This run uses the ASAP7 PDK with modified .lib files. The gates' delay, capacitance and power values were changed, so the results differ from those of the original ASAP7. The other PDK files (.lef, .gds, wire RC) are unchanged.

### config.mk
export PLATFORM = asap7
export DESIGN_NAME = display_scan_ctrl
export DESIGN_NICKNAME = d
export VERILOG_FILES = /design/src/rtl/display_scan_ctrl.sv
export SDC_FILE = /design/constraint.sdc
export NUM_CORES = 1
export LEC_CHECK = 0
export BUFFER_PORTS_ARGS = -buffer_cell BUFx4_ASAP7_75t_R
export CAP_MARGIN = 0
export CORE_MARGIN = 1.5
export CORE_UTILIZATION = 60
export CORNER = TC
export CTS_CLUSTER_SIZE = 16
export DETAILED_ROUTE_END_ITERATION = 8
export PLACE_DENSITY = 0.87
export SLEW_MARGIN = 20
export SYNTH_ARGS = -nofsm -noshare
export SYNTH_HDL_FRONTEND = slang
export SYNTH_SLANG_ARGS = --single-unit
export TC_NLDM_LIB_FILES = /design/modified/asap7sc7p5t_AO_RVT_TT_nldm_211120.lib /design/modified/asap7sc7p5t_INVBUF_RVT_TT_nldm_220122.lib /design/modified/asap7sc7p5t_OA_RVT_TT_nldm_211120.lib /design/modified/asap7sc7p5t_SIMPLE_RVT_TT_nldm_211120.lib /design/modified/asap7sc7p5t_SEQ_RVT_TT_nldm_220123.lib
### constraint.sdc
# times in ps, capacitances in fF
create_clock -name clk -period 560 [get_ports clk]
set_clock_uncertainty 15 [all_clocks]
set_input_delay 0 -clock clk [delete_from_list [all_inputs] [get_ports clk]]
set_output_delay 0 -clock clk [all_outputs]
set_load 5 [all_outputs]
### src/rtl/display_scan_ctrl.sv
// display_scan_ctrl: multiplexed 4-digit display scanner with a freeze/hold register.
//
// Each digit is dark for BLANK_CYC cycles, then lit for DIV cycles. The digit index
// then advances modulo 4. frame_done marks the first cycle of a new frame, that is,
// the cycle in which digit has just wrapped from 3 to 0. Dropping enable returns the
// scanner to an idle, blanked digit 0.
// A rising edge on freeze captures t_bcd into t_hold and raises stop. A falling edge
// on freeze clears stop. This logic runs independently of the scan state.
//
// Ports:
//   clk         system clock, rising-edge
//   reset_n     asynchronous active-low reset
//   enable      scan enable (level)
//   t_bcd       live time value, three BCD nibbles
//   freeze      freeze request (level)
//   digit       index of the digit being driven, 0..3
//   blank       all digit enables off while high
//   stop        display shows t_hold instead of t_bcd while high
//   t_hold      time value captured on the freeze rising edge
//   frame_done  one-cycle pulse marking the digit 3 -> 0 wrap
module display_scan_ctrl #(
  parameter int unsigned DIV       = 50000,
  parameter int unsigned BLANK_CYC = 500
) (
  input  logic        clk,
  input  logic        reset_n,
  input  logic        enable,
  input  logic [11:0] t_bcd,
  input  logic        freeze,
  output logic [1:0]  digit,
  output logic        blank,
  output logic        stop,
  output logic [11:0] t_hold,
  output logic        frame_done
);

  localparam logic [1:0] StIdle  = 2'd0;
  localparam logic [1:0] StBlank = 2'd1;
  localparam logic [1:0] StOn    = 2'd2;

  localparam logic [15:0] DivLast   = 16'(DIV - 1);
  localparam logic [15:0] BlankLast = (BLANK_CYC == 0) ? 16'd0 : 16'(BLANK_CYC - 1);
  // With no blanking interval, the scanner moves from one lit interval directly to the next.
  localparam logic [1:0]  StLit     = (BLANK_CYC == 0) ? StOn : StBlank;

  logic [1:0]  state_q, state_d;
  logic [15:0] cnt_q, cnt_d;
  logic [1:0]  digit_q, digit_d;
  logic        frame_done_q, frame_done_d;
  logic        freeze_q;
  logic        stop_q;
  logic [11:0] t_hold_q;

  always_comb begin
    state_d      = state_q;
    cnt_d        = cnt_q;
    digit_d      = digit_q;
    frame_done_d = 1'b0;
    case (state_q)
      StIdle: begin
        if (enable) begin
          state_d = StLit;
          cnt_d   = 16'd0;
          digit_d = 2'd0;
        end
      end
      StBlank: begin
        if (!enable) begin
          state_d = StIdle;
          cnt_d   = 16'd0;
          digit_d = 2'd0;
        end else if (cnt_q == BlankLast) begin
          state_d = StOn;
          cnt_d   = 16'd0;
        end else begin
          cnt_d = cnt_q + 16'd1;
        end
      end
      StOn: begin
        if (!enable) begin
          // Abort takes priority, so no frame_done pulse on the wrap cycle.
          state_d = StIdle;
          cnt_d   = 16'd0;
          digit_d = 2'd0;
        end else if (cnt_q == DivLast) begin
          state_d      = StLit;
          cnt_d        = 16'd0;
          digit_d      = digit_q + 2'd1;
          frame_done_d = (digit_q == 2'd3);
        end else begin
          cnt_d = cnt_q + 16'd1;
        end
      end
      default: begin
        state_d = StIdle;
        cnt_d   = 16'd0;
        digit_d = 2'd0;
      end
    endcase
  end

  always_ff @(posedge clk or negedge reset_n) begin
    if (!reset_n) begin
      state_q      <= StIdle;
      cnt_q        <= 16'd0;
      digit_q      <= 2'd0;
      frame_done_q <= 1'b0;
    end else begin
      state_q      <= state_d;
      cnt_q        <= cnt_d;
      digit_q      <= digit_d;
      frame_done_q <= frame_done_d;
    end
  end

  always_ff @(posedge clk or negedge reset_n) begin
    if (!reset_n) begin
      freeze_q <= 1'b0;
      stop_q   <= 1'b0;
      t_hold_q <= 12'h000;
    end else begin
      freeze_q <= freeze;
      if (freeze && !freeze_q) begin
        stop_q   <= 1'b1;
        t_hold_q <= t_bcd;
      end else if (!freeze && freeze_q) begin
        stop_q <= 1'b0;
      end
    end
  end

  assign digit      = digit_q;
  assign blank      = (state_q != StOn);
  assign frame_done = frame_done_q;
  assign stop       = stop_q;
  assign t_hold     = t_hold_q;

endmodule
### asap7_excerpts/config.mk
# Excerpt of asap7/config.mk
# A value set with ?= is a default, which the design's own settings replace.
export DONT_USE_CELLS          = *x1p*_ASAP7* *xp*_ASAP7*
export DONT_USE_CELLS          += SDF* ICG*
export IO_PLACER_H             ?= M4
export IO_PLACER_V             ?= M5
export MIN_ROUTING_LAYER       ?= M2
export MIN_CLK_ROUTING_LAYER   ?= M4
export MAX_ROUTING_LAYER       ?= M7
### asap7_excerpts/tech.lef
# Excerpt of asap7/lef/asap7_tech_1x_201209.lef
LAYER M2
  TYPE ROUTING ;
  DIRECTION HORIZONTAL ;
  WIDTH 0.018 ;
  PITCH 0.045 0.036 ;
END M2
LAYER M3
  TYPE ROUTING ;
  DIRECTION VERTICAL ;
  PITCH 0.036 ;
  WIDTH 0.018 ;
END M3
LAYER M4
  TYPE ROUTING ;
  DIRECTION HORIZONTAL ;
  PITCH 0.048 ;
  WIDTH 0.024 ;
END M4
LAYER M5
  TYPE ROUTING ;
  DIRECTION VERTICAL ;
  PITCH 0.048 ;
  WIDTH 0.024 ;
END M5
LAYER M6
  TYPE ROUTING ;
  DIRECTION HORIZONTAL ;
  PITCH 0.064 ;
  WIDTH 0.032 ;
END M6
LAYER M7
  TYPE ROUTING ;
  DIRECTION VERTICAL ;
  PITCH 0.064 ;
  WIDTH 0.032 ;
  TYPE ROUTING ;
  DIRECTION VERTICAL ;
END M7
# Excerpt of asap7/lef/asap7sc7p5t_28_R_1x_220121a.lef
SITE asap7sc7p5t
  CLASS CORE ;
  SIZE 0.054 BY 0.270 ;
END asap7sc7p5t
### asap7_excerpts/setRC.tcl
# Excerpt of asap7/setRC.tcl
# Resistance in kohm and capacitance in fF, per um of wire. Final timing uses extracted values instead.
set_layer_rc -layer M2 -resistance 4.62311E-02 -capacitance 1.84542E-01
set_layer_rc -layer M3 -resistance 3.63251E-02 -capacitance 1.53955E-01
set_layer_rc -layer M4 -resistance 2.03083E-02 -capacitance 1.89434E-01
set_layer_rc -layer M5 -resistance 1.93005E-02 -capacitance 1.71593E-01
set_layer_rc -layer M6 -resistance 1.18619E-02 -capacitance 1.76146E-01
set_layer_rc -layer M7 -resistance 1.25311E-02 -capacitance 1.47030E-01
set_wire_rc -signal -resistance 3.23151E-02 -capacitance 1.73323E-01
set_wire_rc -clock -resistance 5.13971E-02 -capacitance 1.44549E-01
### asap7_excerpts/modified/cells.lib
/* modified .lib (not the original values) */
/* An excerpt, not the whole library; the values are the modified ones that the flow read. It holds,
   for a selection of cell families, the type with the most total area after synthesis of the first
   run. Some cells of the worst setup path after layout of the first run are included. Some of that
   path's arcs have their delay table, with only the index points near the path's slews and loads.
   The other tables are samples, cut to their first index points. All files have the units and
   conditions of the first. Other cells, attributes and tables are omitted. */
/* /design/modified/asap7sc7p5t_AO_RVT_TT_nldm_211120.lib (modified) */
library (asap7sc7p5t_AO_RVT_TT_nldm_211120) {
  delay_model : table_lookup;
  capacitive_load_unit (1,ff);
  leakage_power_unit : "1pW";
  time_unit : "1ps";
  voltage_unit : "1V";
  nom_voltage : 0.7;
  lu_table_template (delay_template_7x7_x1) {
    variable_1 : input_net_transition;
    variable_2 : total_output_net_capacitance;
  }
  power_lut_template (power_template_7x7_x1) {
    variable_1 : input_transition_time;
    variable_2 : total_output_net_capacitance;
  }
  cell (AO21x1_ASAP7_75t_R) {
    area : 0.08748;
    leakage_power () {
      value : 112.84;
    }
    pin (Y) {
      direction : output;
      function : "(A1 * A2) + (B)";
      timing () {
        related_pin : "A1";
        timing_sense : positive_unate;
        timing_type : combinational;
        cell_rise (delay_template_7x7_x1) {
          index_1 ("5, 10");
          index_2 ("0.72, 1.44");
          values ( \
            "9.42396, 11.2736", \
            "10.0502, 11.8989" \
          );
        }
      }
      internal_power () {
        related_pin : "B";
        when : "(!A1 * !A2)";
        rise_power (power_template_7x7_x1) {
          index_1 ("5, 10");
          index_2 ("0.72, 1.44, 2.88");
          values ( \
            "0.0667075, 0.0693832, 0.0715737", \
            "0.0639619, 0.0664864, 0.0687575" \
          );
        }
      }
    }
    pin (A1) {
      direction : input;
      capacitance : 0.745074;
    }
    pin (A2) {
      direction : input;
      capacitance : 0.763827;
    }
    pin (B) {
      direction : input;
      capacitance : 0.764788;
    }
  }
}
/* /design/modified/asap7sc7p5t_INVBUF_RVT_TT_nldm_220122.lib (modified) */
library (asap7sc7p5t_INVBUF_RVT_TT_nldm_211120) {
  lu_table_template (delay_template_7x7_x1) {
    variable_1 : input_net_transition;
    variable_2 : total_output_net_capacitance;
  }
  cell (BUFx2_ASAP7_75t_R) {
    area : 0.0729;
    leakage_power () {
      value : 148.704;
    }
    pin (Y) {
      direction : output;
      function : "A";
      timing () {
        related_pin : "A";
        timing_sense : positive_unate;
        timing_type : combinational;
        cell_rise (delay_template_7x7_x1) {
          index_1 ("5, 10");
          index_2 ("1.44, 2.88, 5.76");
          values ( \
            "12.6829, 15.1661, 19.6407", \
            "14.0143, 16.4452, 21.0019" \
          );
        }
      }
    }
    pin (A) {
      direction : input;
      capacitance : 0.534279;
    }
  }
  cell (INVx1_ASAP7_75t_R) {
    area : 0.04374;
    leakage_power () {
      value : 76.7382;
    }
    pin (Y) {
      direction : output;
      function : "!A";
      timing () {
        related_pin : "A";
        timing_sense : negative_unate;
        timing_type : combinational;
        cell_rise (delay_template_7x7_x1) {
          index_1 ("5, 10");
          index_2 ("0.72, 1.44");
          values ( \
            "6.21643, 8.85712", \
            "7.82942, 10.4543" \
          );
        }
      }
    }
    pin (A) {
      direction : input;
      capacitance : 0.675722;
    }
  }
}
/* /design/modified/asap7sc7p5t_OA_RVT_TT_nldm_211120.lib (modified) */
library (asap7sc7p5t_OA_RVT_TT_nldm_211120) {
  lu_table_template (delay_template_7x7_x1) {
    variable_1 : input_net_transition;
    variable_2 : total_output_net_capacitance;
  }
  cell (OA31x2_ASAP7_75t_R) {
    area : 0.2187;
    pin (Y) {
      direction : output;
      function : "(A1 * B1) + (A2 * B1) + (A3 * B1)";
      timing () {
        related_pin : "A1";
        timing_sense : positive_unate;
        timing_type : combinational;
        cell_fall (delay_template_7x7_x1) {
          index_1 ("20, 40");
          index_2 ("1.44, 2.88");
          values ( \
            "15.1656, 17.1085", \
            "17.0551, 19.0379" \
          );
        }
      }
    }
    pin (A1) {
      direction : input;
      capacitance : 1.11983;
    }
    pin (A2) {
      direction : input;
      capacitance : 1.12562;
    }
    pin (A3) {
      direction : input;
      capacitance : 1.35082;
    }
    pin (B1) {
      direction : input;
      capacitance : 0.637286;
    }
  }
  cell (OAI21x1_ASAP7_75t_R) {
    area : 0.11664;
    leakage_power () {
      value : 107.865;
    }
    pin (Y) {
      direction : output;
      function : "(!A1 * !A2) + (!B)";
    }
    pin (A1) {
      direction : input;
      capacitance : 1.41275;
    }
    pin (A2) {
      direction : input;
      capacitance : 1.20967;
    }
    pin (B) {
      direction : input;
      capacitance : 1.58838;
    }
  }
}
/* /design/modified/asap7sc7p5t_SIMPLE_RVT_TT_nldm_211120.lib (modified) */
library (asap7sc7p5t_SIMPLE_RVT_TT_nldm_211120) {
  lu_table_template (delay_template_7x7_x1) {
    variable_1 : input_net_transition;
    variable_2 : total_output_net_capacitance;
  }
  power_lut_template (power_template_7x7_x1) {
    variable_1 : input_transition_time;
    variable_2 : total_output_net_capacitance;
  }
  cell (AND2x2_ASAP7_75t_R) {
    area : 0.08748;
    pin (Y) {
      direction : output;
      function : "(A * B)";
      timing () {
        related_pin : "A";
        timing_sense : positive_unate;
        timing_type : combinational;
        cell_fall (delay_template_7x7_x1) {
          index_1 ("40, 80, 160");
          index_2 ("1.44, 2.88, 5.76");
          values ( \
            "21.8009, 23.978, 27.6016", \
            "28.5665, 30.9042, 34.7059", \
            "38.0967, 40.684, 44.7182" \
          );
        }
      }
    }
    pin (A) {
      direction : input;
      capacitance : 0.560658;
    }
    pin (B) {
      direction : input;
      capacitance : 0.610534;
    }
  }
  cell (AND3x1_ASAP7_75t_R) {
    area : 0.08748;
    leakage_power () {
      value : 140.056;
    }
    pin (Y) {
      direction : output;
      function : "(A * B * C)";
      internal_power () {
        related_pin : "C";
        rise_power (power_template_7x7_x1) {
          index_1 ("5, 10");
          index_2 ("0.72, 1.44, 2.88");
          values ( \
            "0.0586514, 0.0612098, 0.0639597", \
            "0.0567227, 0.0591639, 0.0619302" \
          );
        }
      }
    }
    pin (A) {
      direction : input;
      capacitance : 0.684116;
    }
    pin (B) {
      direction : input;
      capacitance : 0.641497;
    }
    pin (C) {
      direction : input;
      capacitance : 0.640656;
    }
  }
  cell (MAJx2_ASAP7_75t_R) {
    area : 0.13122;
    leakage_power () {
      value : 218.272;
    }
    pin (Y) {
      direction : output;
      function : "(A * B) + (A * C) + (B * C)";
      timing () {
        related_pin : "A";
        timing_sense : positive_unate;
        timing_type : combinational;
        cell_rise (delay_template_7x7_x1) {
          index_1 ("5, 10, 20");
          index_2 ("1.44, 2.88");
          values ( \
            "19.6258, 23.1084", \
            "20.9618, 24.4374", \
            "23.8913, 27.3533" \
          );
        }
      }
    }
    pin (A) {
      direction : input;
      capacitance : 0.615547;
    }
    pin (B) {
      direction : input;
      capacitance : 1.16154;
    }
    pin (C) {
      direction : input;
      capacitance : 0.98778;
    }
  }
  cell (NAND2x1_ASAP7_75t_R) {
    area : 0.08748;
    leakage_power () {
      value : 94.8849;
    }
    pin (Y) {
      direction : output;
      function : "(!A) + (!B)";
      timing () {
        related_pin : "A";
        timing_sense : negative_unate;
        timing_type : combinational;
        cell_rise (delay_template_7x7_x1) {
          index_1 ("5, 10, 20");
          index_2 ("0.72, 1.44, 2.88");
          values ( \
            "9.6507, 12.4074, 17.7842", \
            "11.246, 14.0932, 19.4521", \
            "14.6482, 17.4417, 22.8669" \
          );
        }
      }
    }
    pin (A) {
      direction : input;
      capacitance : 1.46547;
    }
    pin (B) {
      direction : input;
      capacitance : 1.46569;
    }
  }
  cell (NOR2x1_ASAP7_75t_R) {
    area : 0.08748;
    leakage_power () {
      value : 73.8565;
    }
    pin (Y) {
      direction : output;
      function : "(!A * !B)";
      timing () {
        related_pin : "A";
        timing_sense : negative_unate;
        timing_type : combinational;
        cell_rise (delay_template_7x7_x1) {
          index_1 ("5, 10, 20");
          index_2 ("0.72, 1.44, 2.88");
          values ( \
            "8.45149, 11.0064, 16.0395", \
            "9.82071, 12.3957, 17.455", \
            "11.9946, 14.86, 19.9464" \
          );
        }
      }
    }
    pin (A) {
      direction : input;
      capacitance : 1.50204;
    }
    pin (B) {
      direction : input;
      capacitance : 1.52577;
    }
  }
  cell (OR4x1_ASAP7_75t_R) {
    area : 0.10206;
    leakage_power () {
      value : 71.0615;
    }
    pin (Y) {
      direction : output;
      function : "(A) + (B) + (C) + (D)";
      timing () {
        related_pin : "C";
        timing_sense : positive_unate;
        timing_type : combinational;
        cell_fall (delay_template_7x7_x1) {
          index_1 ("10, 20, 40, 80");
          index_2 ("0.72, 1.44, 2.88, 5.76");
          values ( \
            "32.2092, 35.7507, 41.4987, 51.0988", \
            "33.968, 37.5228, 43.2551, 52.8644", \
            "37.3247, 40.8681, 46.5911, 56.1812", \
            "42.5471, 46.2487, 52.1951, 62.0123" \
          );
        }
      }
    }
    pin (A) {
      direction : input;
      capacitance : 0.798875;
    }
    pin (B) {
      direction : input;
      capacitance : 0.739486;
    }
    pin (C) {
      direction : input;
      capacitance : 0.734021;
    }
    pin (D) {
      direction : input;
      capacitance : 0.760091;
    }
  }
  cell (OR5x1_ASAP7_75t_R) {
    area : 0.11664;
    pin (Y) {
      direction : output;
      function : "(A) + (B) + (C) + (D) + (E)";
      timing () {
        related_pin : "E";
        timing_sense : positive_unate;
        timing_type : combinational;
        cell_fall (delay_template_7x7_x1) {
          index_1 ("20, 40");
          index_2 ("1.44, 2.88, 5.76, 11.52");
          values ( \
            "46.0586, 52.3921, 62.7097, 80.5719", \
            "48.8811, 55.2057, 65.522, 83.3773" \
          );
        }
      }
    }
    pin (A) {
      direction : input;
      capacitance : 0.692326;
    }
    pin (B) {
      direction : input;
      capacitance : 0.629354;
    }
    pin (C) {
      direction : input;
      capacitance : 0.627128;
    }
    pin (D) {
      direction : input;
      capacitance : 0.627972;
    }
    pin (E) {
      direction : input;
      capacitance : 0.677965;
    }
  }
  cell (TIEHIx1_ASAP7_75t_R) {
    area : 0.04374;
    leakage_power () {
      value : 0.964516;
    }
    pin (H) {
      direction : output;
      function : "1";
    }
  }
  cell (XOR2x2_ASAP7_75t_R) {
    area : 0.16038;
    leakage_power () {
      value : 351.764;
    }
    pin (Y) {
      direction : output;
      function : "(A * !B) + (!A * B)";
      timing () {
        related_pin : "A";
        timing_sense : positive_unate;
        timing_type : combinational;
        when : "!B";
        cell_rise (delay_template_7x7_x1) {
          index_1 ("5, 10");
          index_2 ("1.44, 2.88");
          values ( \
            "12.9905, 15.1936", \
            "13.6708, 15.8724" \
          );
        }
      }
    }
    pin (A) {
      direction : input;
      capacitance : 1.24313;
    }
    pin (B) {
      direction : input;
      capacitance : 1.31224;
    }
  }
}
/* /design/modified/asap7sc7p5t_SEQ_RVT_TT_nldm_220123.lib (modified) */
library (asap7sc7p5t_SEQ_RVT_TT_nldm_220123) {
  lu_table_template (delay_template_7x7) {
    variable_1 : input_net_transition;
    variable_2 : total_output_net_capacitance;
  }
  power_lut_template (passive_power_template_7x1) {
    variable_1 : input_transition_time;
  }
  cell (DFFASRHQNx1_ASAP7_75t_R) {
    area : 0.37908;
    leakage_power () {
      value : 236.615;
    }
    pin (QN) {
      direction : output;
      function : "IQN";
      timing () {
        related_pin : "CLK";
        timing_sense : non_unate;
        timing_type : rising_edge;
        cell_fall (delay_template_7x7) {
          index_1 ("10, 20, 40, 80");
          index_2 ("2.88, 5.76");
          values ( \
            "44.8145, 53.5434", \
            "46.999, 55.7295", \
            "50.683, 59.4161", \
            "56.0266, 64.762" \
          );
        }
      }
    }
    pin (CLK) {
      direction : input;
      capacitance : 0.652688;
      internal_power () {
        when : "(!D * !RESETN * !SETN * !QN)";
        rise_power (passive_power_template_7x1) {
          index_1 ("5, 10");
          values ( \
            "0.288375, 0.285237" \
          );
        }
      }
    }
    pin (D) {
      direction : input;
      capacitance : 0.791967;
    }
    pin (RESETN) {
      direction : input;
      capacitance : 1.0431;
    }
    pin (SETN) {
      direction : input;
      capacitance : 1.52202;
    }
    ff (IQN,IQNN) {
      clear : "!SETN";
      clocked_on : "CLK";
      next_state : "!D";
      preset : "!RESETN";
    }
  }
}
(results with the modified .lib)
[Word-level counts from Yosys, hierarchy flattened]
Cells that the tools add are included.
Word-level totals
  register bits after elaboration: 35
  logic and storage cells: 49
Cells by class
  add/sub/neg operators: 2
  equal/unequal tests: 10
  muxes and demuxes: 22
  reduce and logical (&&, ||, !) cells: 8
Operators by type and width (count)
  $mux W16: 5
  $pmux W16 S3: 1
  $mux W2: 9
  $add A16 B1 Y16 const B: 1
  $eq A16 B16 Y1 const B: 1
  $eq A16 B9 Y1 const B: 1
  $pmux W2 S3: 2
  $ne A2 B2 Y1 const B: 3
  $ne A3 B3 Y1 const B: 2
  $reduce_and A3 Y1: 2
  $mux W1: 5
  $eq A2 B2 Y1 const B: 2
  $add A2 B1 Y2 const B: 1
  $eq A2 B1 Y1 const B: 1
  $logic_and A1 B1 Y1: 2
  $logic_not A1 Y1: 2
  $logic_not A2 Y1: 1
  $reduce_bool A2 Y1: 1

[Logic depth before layout (Yosys ltp)]
Gate-level depths: netlist of the first run.
  depth after elaboration: 4
  gate-level depth with buffers: 7
  mapped depth without buffers: 5

[Worst setup path after synthesis of the first run]
Ideal clock, no wire load.
  path type: flip-flop to flip-flop
  start: reg cnt_q[2]
  end: reg cnt_q[0]
  library setup time: 4.9 ps
  data arrival time: 234.2 ps
  setup slack: 305.9 ps
  stages on the path, launching flop included: 7
  path buffers: 1
  cells stage by stage: DFFASRHQNx1 OR4x1 OR5x1 OA31x2 OR3x2 BUFx3 AND2x2
On the way
  longest elaborated chain between the ends: 4
Ends and longest elaborated chain
  from (decl): line 47  | logic [15:0] cnt_q, cnt_d;
  from (signal assigned): line 110  | cnt_q <= cnt_d;
  $eq A16 B16 Y1 or $eq A16 B9 Y1 (tied branches): line 85, 72
  $mux W16 (on tied branches): line 85, 72
  $mux W16 (on tied branches): line 80, 68
  $pmux W16 S3 *: line 59  | case (state_q)
Every way passes the cells marked *; elsewhere a longest branch is shown, timed or not.
A chain may end at the register's enable or synchronous reset.

[Final worst setup path of the first run]
  start: reg cnt_q[2]
  end: reg cnt_q[5]
On the way
  longest elaborated chain between the ends: 4
Ends and longest elaborated chain (line)
  $add A16 B1 Y16, or another cell as far along: 76, 91
  $mux W16 (on tied branches): 85, 72
  $mux W16 (on tied branches): 80, 68
  $pmux W16 S3 *: 59
Marked as above.

[The excerpt's cells in the synthesized netlist of the first run]
Cells by type
  DFFASRHQNx1: count 35, area of all instances 13.268 um^2
  AND3x1: count 22, area of all instances 1.925 um^2
  AO21x1: count 14, area of all instances 1.225 um^2
  INVx1: count 25, area of all instances 1.094 um^2
  AND2x2: count 12, area of all instances 1.050 um^2
  XOR2x2: count 6, area of all instances 0.962 um^2
  NAND2x1: count 10, area of all instances 0.875 um^2
  OR4x1: count 5, area of all instances 0.510 um^2
  OAI21x1: count 4, area of all instances 0.467 um^2
  BUFx2: count 6, area of all instances 0.437 um^2
  OA31x2: count 2, area of all instances 0.437 um^2
  OR5x1: count 3, area of all instances 0.350 um^2
  NOR2x1: count 2, area of all instances 0.175 um^2
  MAJx2: count 1, area of all instances 0.131 um^2
  TIEHIx1: count 1, area of all instances 0.044 um^2
  types not in the excerpt (11): count 21, area of all instances 2.362 um^2
  all cells: count 169, area of all instances 25.311 um^2

[Worst setup path after layout of the first run, arc by arc]
With extracted wires. A load is pins plus wire; the timer also models wire resistance, so a delay can differ from the table's value at that load.
Start of the path
  path type: flip-flop to flip-flop
  launch clock arrival: 40.8 ps
Arcs
  DFFASRHQNx1: arc CLK->QN, transitions rise->fall, input wire delay 0.0 ps, input slew 31.0 ps, load capacitance 4.72 fF, cell delay 54.4 ps
  OR4x1: arc C->Y, transitions fall->fall, input wire delay 0.4 ps, input slew 34.6 ps, load capacitance 2.86 fF, cell delay 45.5 ps
  OR5x1: arc E->Y, transitions fall->fall, input wire delay 0.2 ps, input slew 25.6 ps, load capacitance 3.18 fF, cell delay 54.1 ps
  OA31x2: arc A1->Y, transitions fall->fall, input wire delay 0.2 ps, input slew 30.0 ps, load capacitance 1.59 fF, cell delay 16.3 ps
  OR3x2: arc B->Y, transitions fall->fall, input wire delay 0.1 ps, input slew 7.7 ps, load capacitance 12.69 fF, cell delay 49.0 ps
  AND2x2: arc A->Y, transitions fall->fall, input wire delay 4.3 ps, input slew 50.8 ps, load capacitance 1.50 fF, cell delay 23.6 ps
At the end point
  data arrival time: 289.2 ps
  data required time: 582.9 ps
  setup slack: 293.7 ps

(results with the modified .lib)
==> results.toml, run 1 <==
[clock_network]
cts_setup_buffers = 0
cts_tree = "done"
cts_sinks = 35
path_clk_slew_ps = 33
htreeDepth = 2
post_cts_resized = 0
root_buffer = "BUFx2"
cts_buffer_depth = 2
cts_buffers = 5
clock_latency_ps = 42

[timing]
tightest_slew_ps = 157
rsz0062_at_grt = "false"
fin_crit_sh_pct = 47.5
max_freq_ghz = 3.76
hold_violations = 1
setup_tns_ps = 0
min_period_ps = 266
report.final.slew_viol_count = 0
holdWs_ps = -1.92
setup_viol = 0
relSlewSlack_pct = 50.9

[global_route]
grt_max_degree = 36
globalRoute.totalOverflow = 0
grt_pass1_vias = 1973
grt_use_total_pct = 8.44
grt_pass1_wl_um = 940

[floorplanning]
ios = 33
core.rowCount = 23
die_h_um = 9.49
fp.coreArea_um2 = 40.2
initial_core_util_pct = 62.9
die_area_um2 = 90.1
die_w_um = 9.49

[synthesis]
synth.distinct_cells = 26
syn_area_um2 = 25.3
yosys_warnings = 1
seq_area_frac_synth_pct = 52.4
avgSynthCellArea_um2 = 0.150
synth_top_cell_by_area = "DFFASRHQNx1"
synth_cells = 169
yosys_register_bits = 35
synth.top_cell.area_share_pct = 52.4
yosys-top-cells-area = "DFFASRHQNx1, AND3x1, AO21x1"

[pwr]
netSwitchingFraction_pct = 46.1
clkPwrFrac_pct = 22.6
leakage_uw = 0.0268
power_frac_comb_pct = 35.5
ir_drop_mv = 2.20
p_switching_uw = 80.7
seqPwrFrac_pct = 41.9
p_int_uw = 94.1
power_density_nw_per_um2 = 5020

[worst_setup_path]
path_class = "flip-flop to flip-flop"
critPathRequiredTime_ps = 583
cp-end-kind = "flip-flop"
critPathLaunchType = "flip-flop"
cp_max_fo = 16
cp_data_arrival_time_ps = 289

[routing]
drt_iter0_drc = 65
dr.pass1.iters = 4
drc = 0
vias = 2016
antenna_left = 0
vias_per_cell = 6.15
wl_per_cell_um = 1.79
wirelength_um = 587

[finish]
final_common_cell = "BUFx2"
n_fill_cell = 154
final_cells = 328
drive_above_1_share_pct = 41.8
seq_area_um2 = 13.3
num_antenna_cells = 0
syn2layout_area_growth_pct = 37.6
multiInputGateArea_um2 = 10.4
mostFrequentLayoutCells = "BUFx2, DFFASRHQNx1, TIEHIx1"
fin_nets = 297

[placed_design]
port_buffers = 32
gp_congestion = 0.495
dp_hpwl_um = 340
dp.cells = 274

[run]
drv_cap = 0

[status]
violations = "negative hold slack"
status = "finished, violations left"

[min_path]
min_path_type = "primary input to asynchronous set/reset pin"
==> routing by layer <==
metal / GRT usage, % / routed length (um) / vias to the layer above / share of wire [%]
M6: 0 / 0 / 0 / 0
M1: - / - / 746 / -
M3: 18.8 / 325 / 147 / 55
M7: 0 / 0 / - / 0
M4: 2.83 / 47 / 35 / 8.0
M2: 15.3 / 179 / 1088 / 30
M5: 4.02 / 34 / 0 / 5.8
==> power by group through the flow <==
stage / clock [uW] / sequential (uW) / combinational [uW]
final: 39.5 / 73.2 / 62.1
after global routing: 41.7 / 73.6 / 64.7
after CTS: 39.4 / 73.0 / 61.0
after detailed placement: 0 / 74.9 / 57.0
after global placement: 0 / 74.7 / 56.2
after floorplan: 0 / 73.7 / 45.9
==> final timing paths <==
| check | from | cells after the start | to | slack, ps |
|---|---|---|---|---|
| setup / recovery | cnt_q[2]$_DFFE_PN0P_ | 5 | cnt_q[5]$_DFFE_PN0P_ | 294 |
| hold / removal | reset_n | 3 | t_hold[4]$_DFFE_PN0P_ | -2 |
| setup reg to reg | cnt_q[2]$_DFFE_PN0P_ | 5 | cnt_q[5]$_DFFE_PN0P_ | 294 |
| hold reg to reg | t_hold[4]$_DFFE_PN0P_ | 2 | t_hold[4]$_DFFE_PN0P_ | 29 |
| max in group asynchronous | reset_n | 3 | cnt_q[3]$_DFFE_PN0P_ | 497 |
| min in group clk | t_bcd[4] | 6 | t_hold[4]$_DFFE_PN0P_ | 4 |
==> synthesized netlist by cell type <==
master	instances
DFFASRHQNx1	35
INVx1	25
AND3x1	22
AO21x1	14
AND2x2	12
NAND2x1	10
BUFx2	6
XOR2x2	6
OR3x1	5
OR4x1	5
OAI21x1	4
OR2x2	4
OR5x1	3
AND4x1	2
NOR2x1	2
OA21x2	2
OA31x2	2
XNOR2x2	2
AO211x2	1
AO221x1	1
BUFx3	1
MAJx2	1
NOR3x1	1
OA211x2	1
OR3x2	1
TIEHIx1	1
==> per-stage QoR <==
stage	total power (uW)	area [um^2]	hold WS [ps]	setup WS [ps]	util [%]
finish	175	34.8	-1.92	294	86.5
global route	180	34.8	1.86	290	86.5
CTS	173	34.8	3.31	297	86.5
detailed placement	132	30.9	3.09	302	76.7
global placement	131	30.9	2.59	305	76.7
floorplan	120	26.8	-28.8	306	-
==> sequential cells by signal, indices dropped and copies added (netlist names) <==
name	cells
cnt_q	16
digit	2
state_q	2
freeze_q	1
frame_done	1
stop	1
t_hold	12
==> worst max-delay path, stage by stage (launching register included) <==
cell         delay [ps]
DFFASRHQNx1          54
OR4x1                46
OR5x1                54
OA31x2               16
OR3x2                49
AND2x2               24
==> layout make-up <==
cell class | count | share of cell area, %
timing repair buffer | 78 | 19.0
sequential | 35 | 38.1
inverter | 25 | 3.14
multi-input combinational | 101 | 29.8
tie | 35 | 4.40
clock buffer | 5 | 1.05
clock inverter | 3 | 0.628
tap | 46 | 3.85
==> kinds of logic after synthesis <==
group | after synthesis | share of synthesized area, %
AO/OA/AOI/OAI | 25 | 11.2
XOR/XNOR | 8 | 5.07
adder cells (fa/ha/maj) | 1 | 0.518
AND/OR/NAND/NOR | 67 | 24.3
buffers and inverters | 32 | 6.39
flip-flops | 35 | 52.4
other | 1 | 0.173
==> timing repair <==
item	4_1_cts	5_1_grt
hold buffers	46	0
endpoints found under the hold margin	57	0
setup endpoints to repair	0	0
Power figures use the tool's default switching activity.
==> inputs of run 2 (changes only) <==
--- a/config.mk
+++ b/config.mk
@@ -8,11 +8,11 @@
 export BUFFER_PORTS_ARGS = -buffer_cell BUFx4_ASAP7_75t_R
 export CAP_MARGIN = 0
 export CORE_MARGIN = 1.5
-export CORE_UTILIZATION = 60
+export CORE_UTILIZATION = 56
 export CORNER = TC
 export CTS_CLUSTER_SIZE = 16
 export DETAILED_ROUTE_END_ITERATION = 8
-export PLACE_DENSITY = 0.87
+export PLACE_DENSITY = 0.83
 export SLEW_MARGIN = 20
 export SYNTH_ARGS = -nofsm -noshare
 export SYNTH_HDL_FRONTEND = slang
==> constraint.sdc (replaced) <==
# times in ps, capacitances in fF
create_clock -name clk -period 250 [get_ports clk]
set_clock_uncertainty 15 [all_clocks]
set_input_delay 0 -clock clk [delete_from_list [all_inputs] [get_ports clk]]
set_output_delay 0 -clock clk [all_outputs]
set_load 5 [all_outputs]
(results with the modified .lib)
==> run 2 against run 1 <==
- the run still ends with negative hold slack unresolved
- combinational power increased by 140%
- critical path depth did not move
- fmax rose by 10%
- final area rose by 4.3%
- hold slack better by 0.72 ps
- clock-buffer cell count is the same
- die area grew 4.9%
==> results.toml, run 2 (synthesized netlist as in run 1, its figures left out) <==
[worst_setup_path]
path_cells = "OR4x1 -> OR5x1 -> OA31x2 -> OR3x2 -> AND2x2"
cp_max_fo = 16
critPathRequiredTime_ps = 273
critPathLaunchType = "flip-flop"
critPathMaxStageDelay_ps = 50
reg2reg_from = "cnt_q[3]$_DFFE_PN0P_"
setup.worst_path.start = "cnt_q[3]$_DFFE_PN0P_"
cp_data_arrival_time_ps = 265
crit_slowest_cell = "OR3x2"
path_class = "flip-flop to flip-flop"
cp-end-kind = "flip-flop"

[routing]
dr.pass1.iters = 4
vias = 2108
drc = 0
antenna_left = 0
wl_per_cell_um = 1.67
wirelength_um = 580
drt_iter0_drc = 49
vias_per_cell = 6.06

[placed_design]
dp_hpwl_um = 337
port_buffers = 32
dp.cells = 284
gp_congestion = 0.509
pre_cts_slack_ps = 16.9

[finish]
fin_nets = 315
top_register = "cnt_q"
final_cells = 348
mostFrequentLayoutCells = "BUFx2, DFFASRHQNx1, TIEHIx1"
final_common_cell = "BUFx2"
largest_reg_flops = 16
utilization_pct = 83.7
drive_above_1_share_pct = 45.3
num_antenna_cells = 0
syn2layout_area_growth_pct = 43.4

[clock_network]
root_buffer = "BUFx2"
htreeDepth = 2
ctsHoldBuffers = 56
cts_buffer_depth = 2
path_clk_slew_ps = 32
cts_sinks = 35
cts_buffers = 5
cts_setup_buffers = 0
cts_tree = "done"
post_cts_resized = 0
clock_latency_ps = 42

[status]
violations = "negative hold slack"
status = "finished, violations left"

[timing]
tightest_slew_ps = 160
hold_violations = 2
relSlewSlack_pct = 50.1
fin_ws_ps = 8.07
rsz0062_at_grt = "false"
max_freq_ghz = 4.13
holdWs_ps = -1.20
fin_crit_sh_pct = 96.8
report.final.slew_viol_count = 0
setup_viol = 0
min_period_ps = 242
setup_tns_ps = 0

[floorplanning]
die_area_um2 = 94.5
ios = 33
die_w_um = 9.72
die_h_um = 9.72
fp.coreArea_um2 = 43.4
core.rowCount = 24
initial_core_util_pct = 58.3

[pwr]
netSwitchingFraction_pct = 45.7
ir_drop_mv = 2.80
power_uw = 400
power_density_nw_per_um2 = 11000
clkPwrFrac_pct = 22.1
p_switching_uw = 183
leakage_uw = 0.0292
power_frac_comb_pct = 37.9
p_int_uw = 217
seqPwrFrac_pct = 40.0

[min_path]
min_path_type = "primary input to asynchronous set/reset pin"

[global_route]
grt_max_degree = 36
grt_pass1_wl_um = 960
globalRoute.totalOverflow = 0
grt_use_total_pct = 7.82
grt_pass1_vias = 2041

[run]
drv_cap = 0
run 2: final cells by class:
class / count / area [um^2]
Inverter: 25 / 1.09
Multi-Input combinational cell: 101 / 10.4
Clock inverter: 3 / 0.219
Clock buffer: 5 / 0.365
Fill cell: 181 / 7.09
Sequential cell: 35 / 13.3
Tap cell: 48 / 1.40
Timing Repair Buffer: 96 / 8.05
Tie cell: 35 / 1.53
run 2: per-layer routing:
metal | global-route usage (%) | vias to the layer above | routed length (um)
M1 | - | 782 | -
M2 | 15.6 | 1110 | 178
M3 | 17.3 | 185 | 317
M4 | 2.43 | 31 | 64
M5 | 2.26 | 0 | 20
M6 | 0 | 0 | 0
M7 | 0 | - | 0
run 2: worst max-delay path: cells and delay by family, from the launching register on:
family | cells | cell delay (ps)
flip-flops | 1 | 44
AND/OR/NAND/NOR | 4 | 159
AO/OA/AOI/OAI | 1 | 16
run 2: worst paths after layout:
path | endpoint | slack (ps) | cells past startpoint
setup / recovery | cnt_q[13]$_DFFE_PN0P_ | 8 | 5
hold / removal | t_hold[1]$_DFFE_PN0P_ | -1 | 3
setup reg to reg | cnt_q[13]$_DFFE_PN0P_ | 8 | 5
hold reg to reg | cnt_q[12]$_DFFE_PN0P_ | 34 | 2
max in group asynchronous | digit[0]$_DFFE_PN0P_ | 184 | 3
min in group clk | digit[1]$_DFFE_PN0P_ | 7 | 5
run 2: power by group through the flow:
stage          clock network [uW]  registers, uW  logic (uW)
4_1_cts                      88.5            160         150
3_3_place_gp                    0            163         136
5_1_grt                      92.8            162         159
6_report                     88.4            160         152
3_5_place_dp                    0            164         137
2_1_floorplan                   0            165         105
run 2: metrics by stage:
stage / hold slack (ps) / cell area [um^2]
6_report: -1.20 / 36.3
3_3_place_gp: 2.94 / 31.6
2_1_floorplan: -28.8 / 26.9
5_1_grt: 2.81 / 36.3
4_1_cts: 4.59 / 36.3
3_5_place_dp: 3.14 / 31.6
==> inputs of run 3 (changes only) <==
==> constraint.sdc (replaced) <==
# times in ps, capacitances in fF
create_clock -name clk -period 255 [get_ports clk]
set_clock_uncertainty 15 [all_clocks]
set_input_delay 0 -clock clk [delete_from_list [all_inputs] [get_ports clk]]
set_output_delay 0 -clock clk [all_outputs]
set_load 5 [all_outputs]
(results with the modified .lib)
==> run 3 against run 2 <==
- the run now ends clean
- critical path depth up 1
- non-clock buffer count fell by 14
- die area unchanged
- hold slack improved by 2.9 ps
- critical endpoint is now cnt_q[14]$_DFFE_PN0P_
- flip-flop and latch count unchanged
- final cell count shrank 4.0%
- critical path type unchanged
==> results.toml, run 3 (synthesized netlist as in run 1, its figures left out) <==
[finish]
finish.instance_area_um2 = 35.2
seq_area_um2 = 13.3
final_common_cell = "BUFx2"
top_register = "cnt_q"
num_antenna_cells = 0
n_fill_cell = 171
syn2layout_area_growth_pct = 39.2
drive_above_1_share_pct = 42.7
multiInputGateArea_um2 = 10.4
fin_nets = 301
mostFrequentLayoutCells = "BUFx2, DFFASRHQNx1, TIEHIx1"
utilization_pct = 81.2
largest_reg_flops = 16

[floorplanning]
initial_core_util_pct = 58.3
fp.coreArea_um2 = 43.4
die_h_um = 9.72
core.rowCount = 24
die_area_um2 = 94.5
die_w_um = 9.72
ios = 33

[timing]
setup_tns_ps = 0
holdWs_ps = 1.67
fin_crit_sh_pct = 96.7
min_period_ps = 247
relSlewSlack_pct = 52.2
max_freq_ghz = 4.05
hold_violations = 0
rsz0062_at_grt = "false"
setup_viol = 0
tightest_slew_ps = 153
report.final.slew_viol_count = 0

[pwr]
power_uw = 381
p_switching_uw = 170
p_int_uw = 210
clkPwrFrac_pct = 22.2
power_density_nw_per_um2 = 10800
power_frac_comb_pct = 35.8
netSwitchingFraction_pct = 44.8
seqPwrFrac_pct = 42.0
leakage_uw = 0.0276
ir_drop_mv = 3.14

[clock_network]
cts_setup_buffers = 0
cts_buffers = 5
cts_sinks = 35
clock_latency_ps = 40
htreeDepth = 2
cts_buffer_depth = 2
path_clk_slew_ps = 29
post_cts_resized = 0
root_buffer = "BUFx2"
cts_tree = "done"

[placed_design]
place_area_um2 = 31.3
port_buffers = 32
gp_congestion = 0.512
dp_hpwl_um = 327

[routing]
vias_per_cell = 6.04
vias = 2016
m3_length_um = 272
dr.pass1.iters = 3
wl_m2_um = 173
wirelength_um = 531
antenna_left = 0
dr_wl_m4_um = 51
drc = 0
drt_iter0_drc = 30
wl_per_cell_um = 1.59

[worst_setup_path]
path_class = "flip-flop to flip-flop"
cp_data_arrival_time_ps = 260
critPathRequiredTime_ps = 269
crit_slowest_cell = "OR5x1"
path_cells = "OR4x1 -> BUFx3 -> AO211x2 -> OR5x1 -> XOR2x2 -> AND2x2"
worst-r2r-setup-slack_ps = 8
r2r_cells = 6
critPathLaunchType = "flip-flop"
r2r_end = "cnt_q[14]$_DFFE_PN0P_"
critPathMaxStageDelay_ps = 55
cp-end-kind = "flip-flop"
reg2reg_from = "cnt_q[0]$_DFFE_PN0P_"
cp_max_fo = 7

[global_route]
globalRoute.totalOverflow = 0
grt_max_degree = 36
grt_use_total_pct = 7.10
grt_pass1_vias = 1935
grt_pass1_wl_um = 869

[min_path]
min_path_type = "primary input to asynchronous set/reset pin"

[status]
status = "completed"

[run]
drv_cap = 0
run 3: critical path, delay by kind of cell, from the launching register on:
kind / cells / cell delay, ps
buf+inv: 1 / 17
flops: 1 / 53
xor+xnor: 1 / 24
simple gates: 3 / 106
compound gates: 1 / 19
run 3: metal layers:
layer | up-vias | share of wire, % | track usage [%]
M7 | - | 0 | 0
M6 | 0 | 0 | 0
M5 | 0 | 6.4 | 3.69
M4 | 42 | 9.6 | 2.26
M3 | 165 | 51 | 14.3
M2 | 1055 | 33 | 14.4
M1 | 754 | - | -
run 3: worst max path at each step:
stage / from / to / slack, ps / cells past startpoint
after floorplan: cnt_q[2]$_DFFE_PN0P_ / cnt_q[0]$_DFFE_PN0P_ / 0.9 / 6
after global placement: cnt_q[0]$_DFFE_PN0P_ / cnt_q[4]$_DFFE_PN0P_ / 16 / 5
after detailed placement: cnt_q[0]$_DFFE_PN0P_ / cnt_q[4]$_DFFE_PN0P_ / 15 / 5
after CTS: cnt_q[0]$_DFFE_PN0P_ / cnt_q[14]$_DFFE_PN0P_ / 11 / 5
after global routing: cnt_q[0]$_DFFE_PN0P_ / cnt_q[14]$_DFFE_PN0P_ / 4 / 5
final: cnt_q[0]$_DFFE_PN0P_ / cnt_q[14]$_DFFE_PN0P_ / 8 / 6
run 3: timing repair:
action,4_1_cts,5_1_grt
endpoints found under the setup margin,0,0
hold endpoints to repair,57,0
hold buffers,46,0
run 3: cell type report:
class / instances / area share [%]
clock inverters: 2 / 0.331
clock buffers: 6 / 1.37
well taps: 48 / 3.97
flip-flops and latches: 35 / 37.6
repair buffers: 82 / 19.8
tie cells: 35 / 4.34
multi-input cells: 101 / 29.5
inverters: 25 / 3.10
run 3: power by group through the flow:
stage / Combinational [uW] / Clock (uW) / Sequential, uW
after global placement: 126 / 0 / 163
after CTS: 135 / 84.3 / 160
after floorplan: 101 / 0 / 162
after detailed placement: 126 / 0 / 164
final: 136 / 84.5 / 160
after global routing: 142 / 90.4 / 161
run 3: stage by stage:
stage,setup WS (ps),std cells
floorplan,0.938,203
global placement,16.0,280
detailed placement,14.8,280
CTS,11.1,334
global route,3.74,334
finish,8.31,334
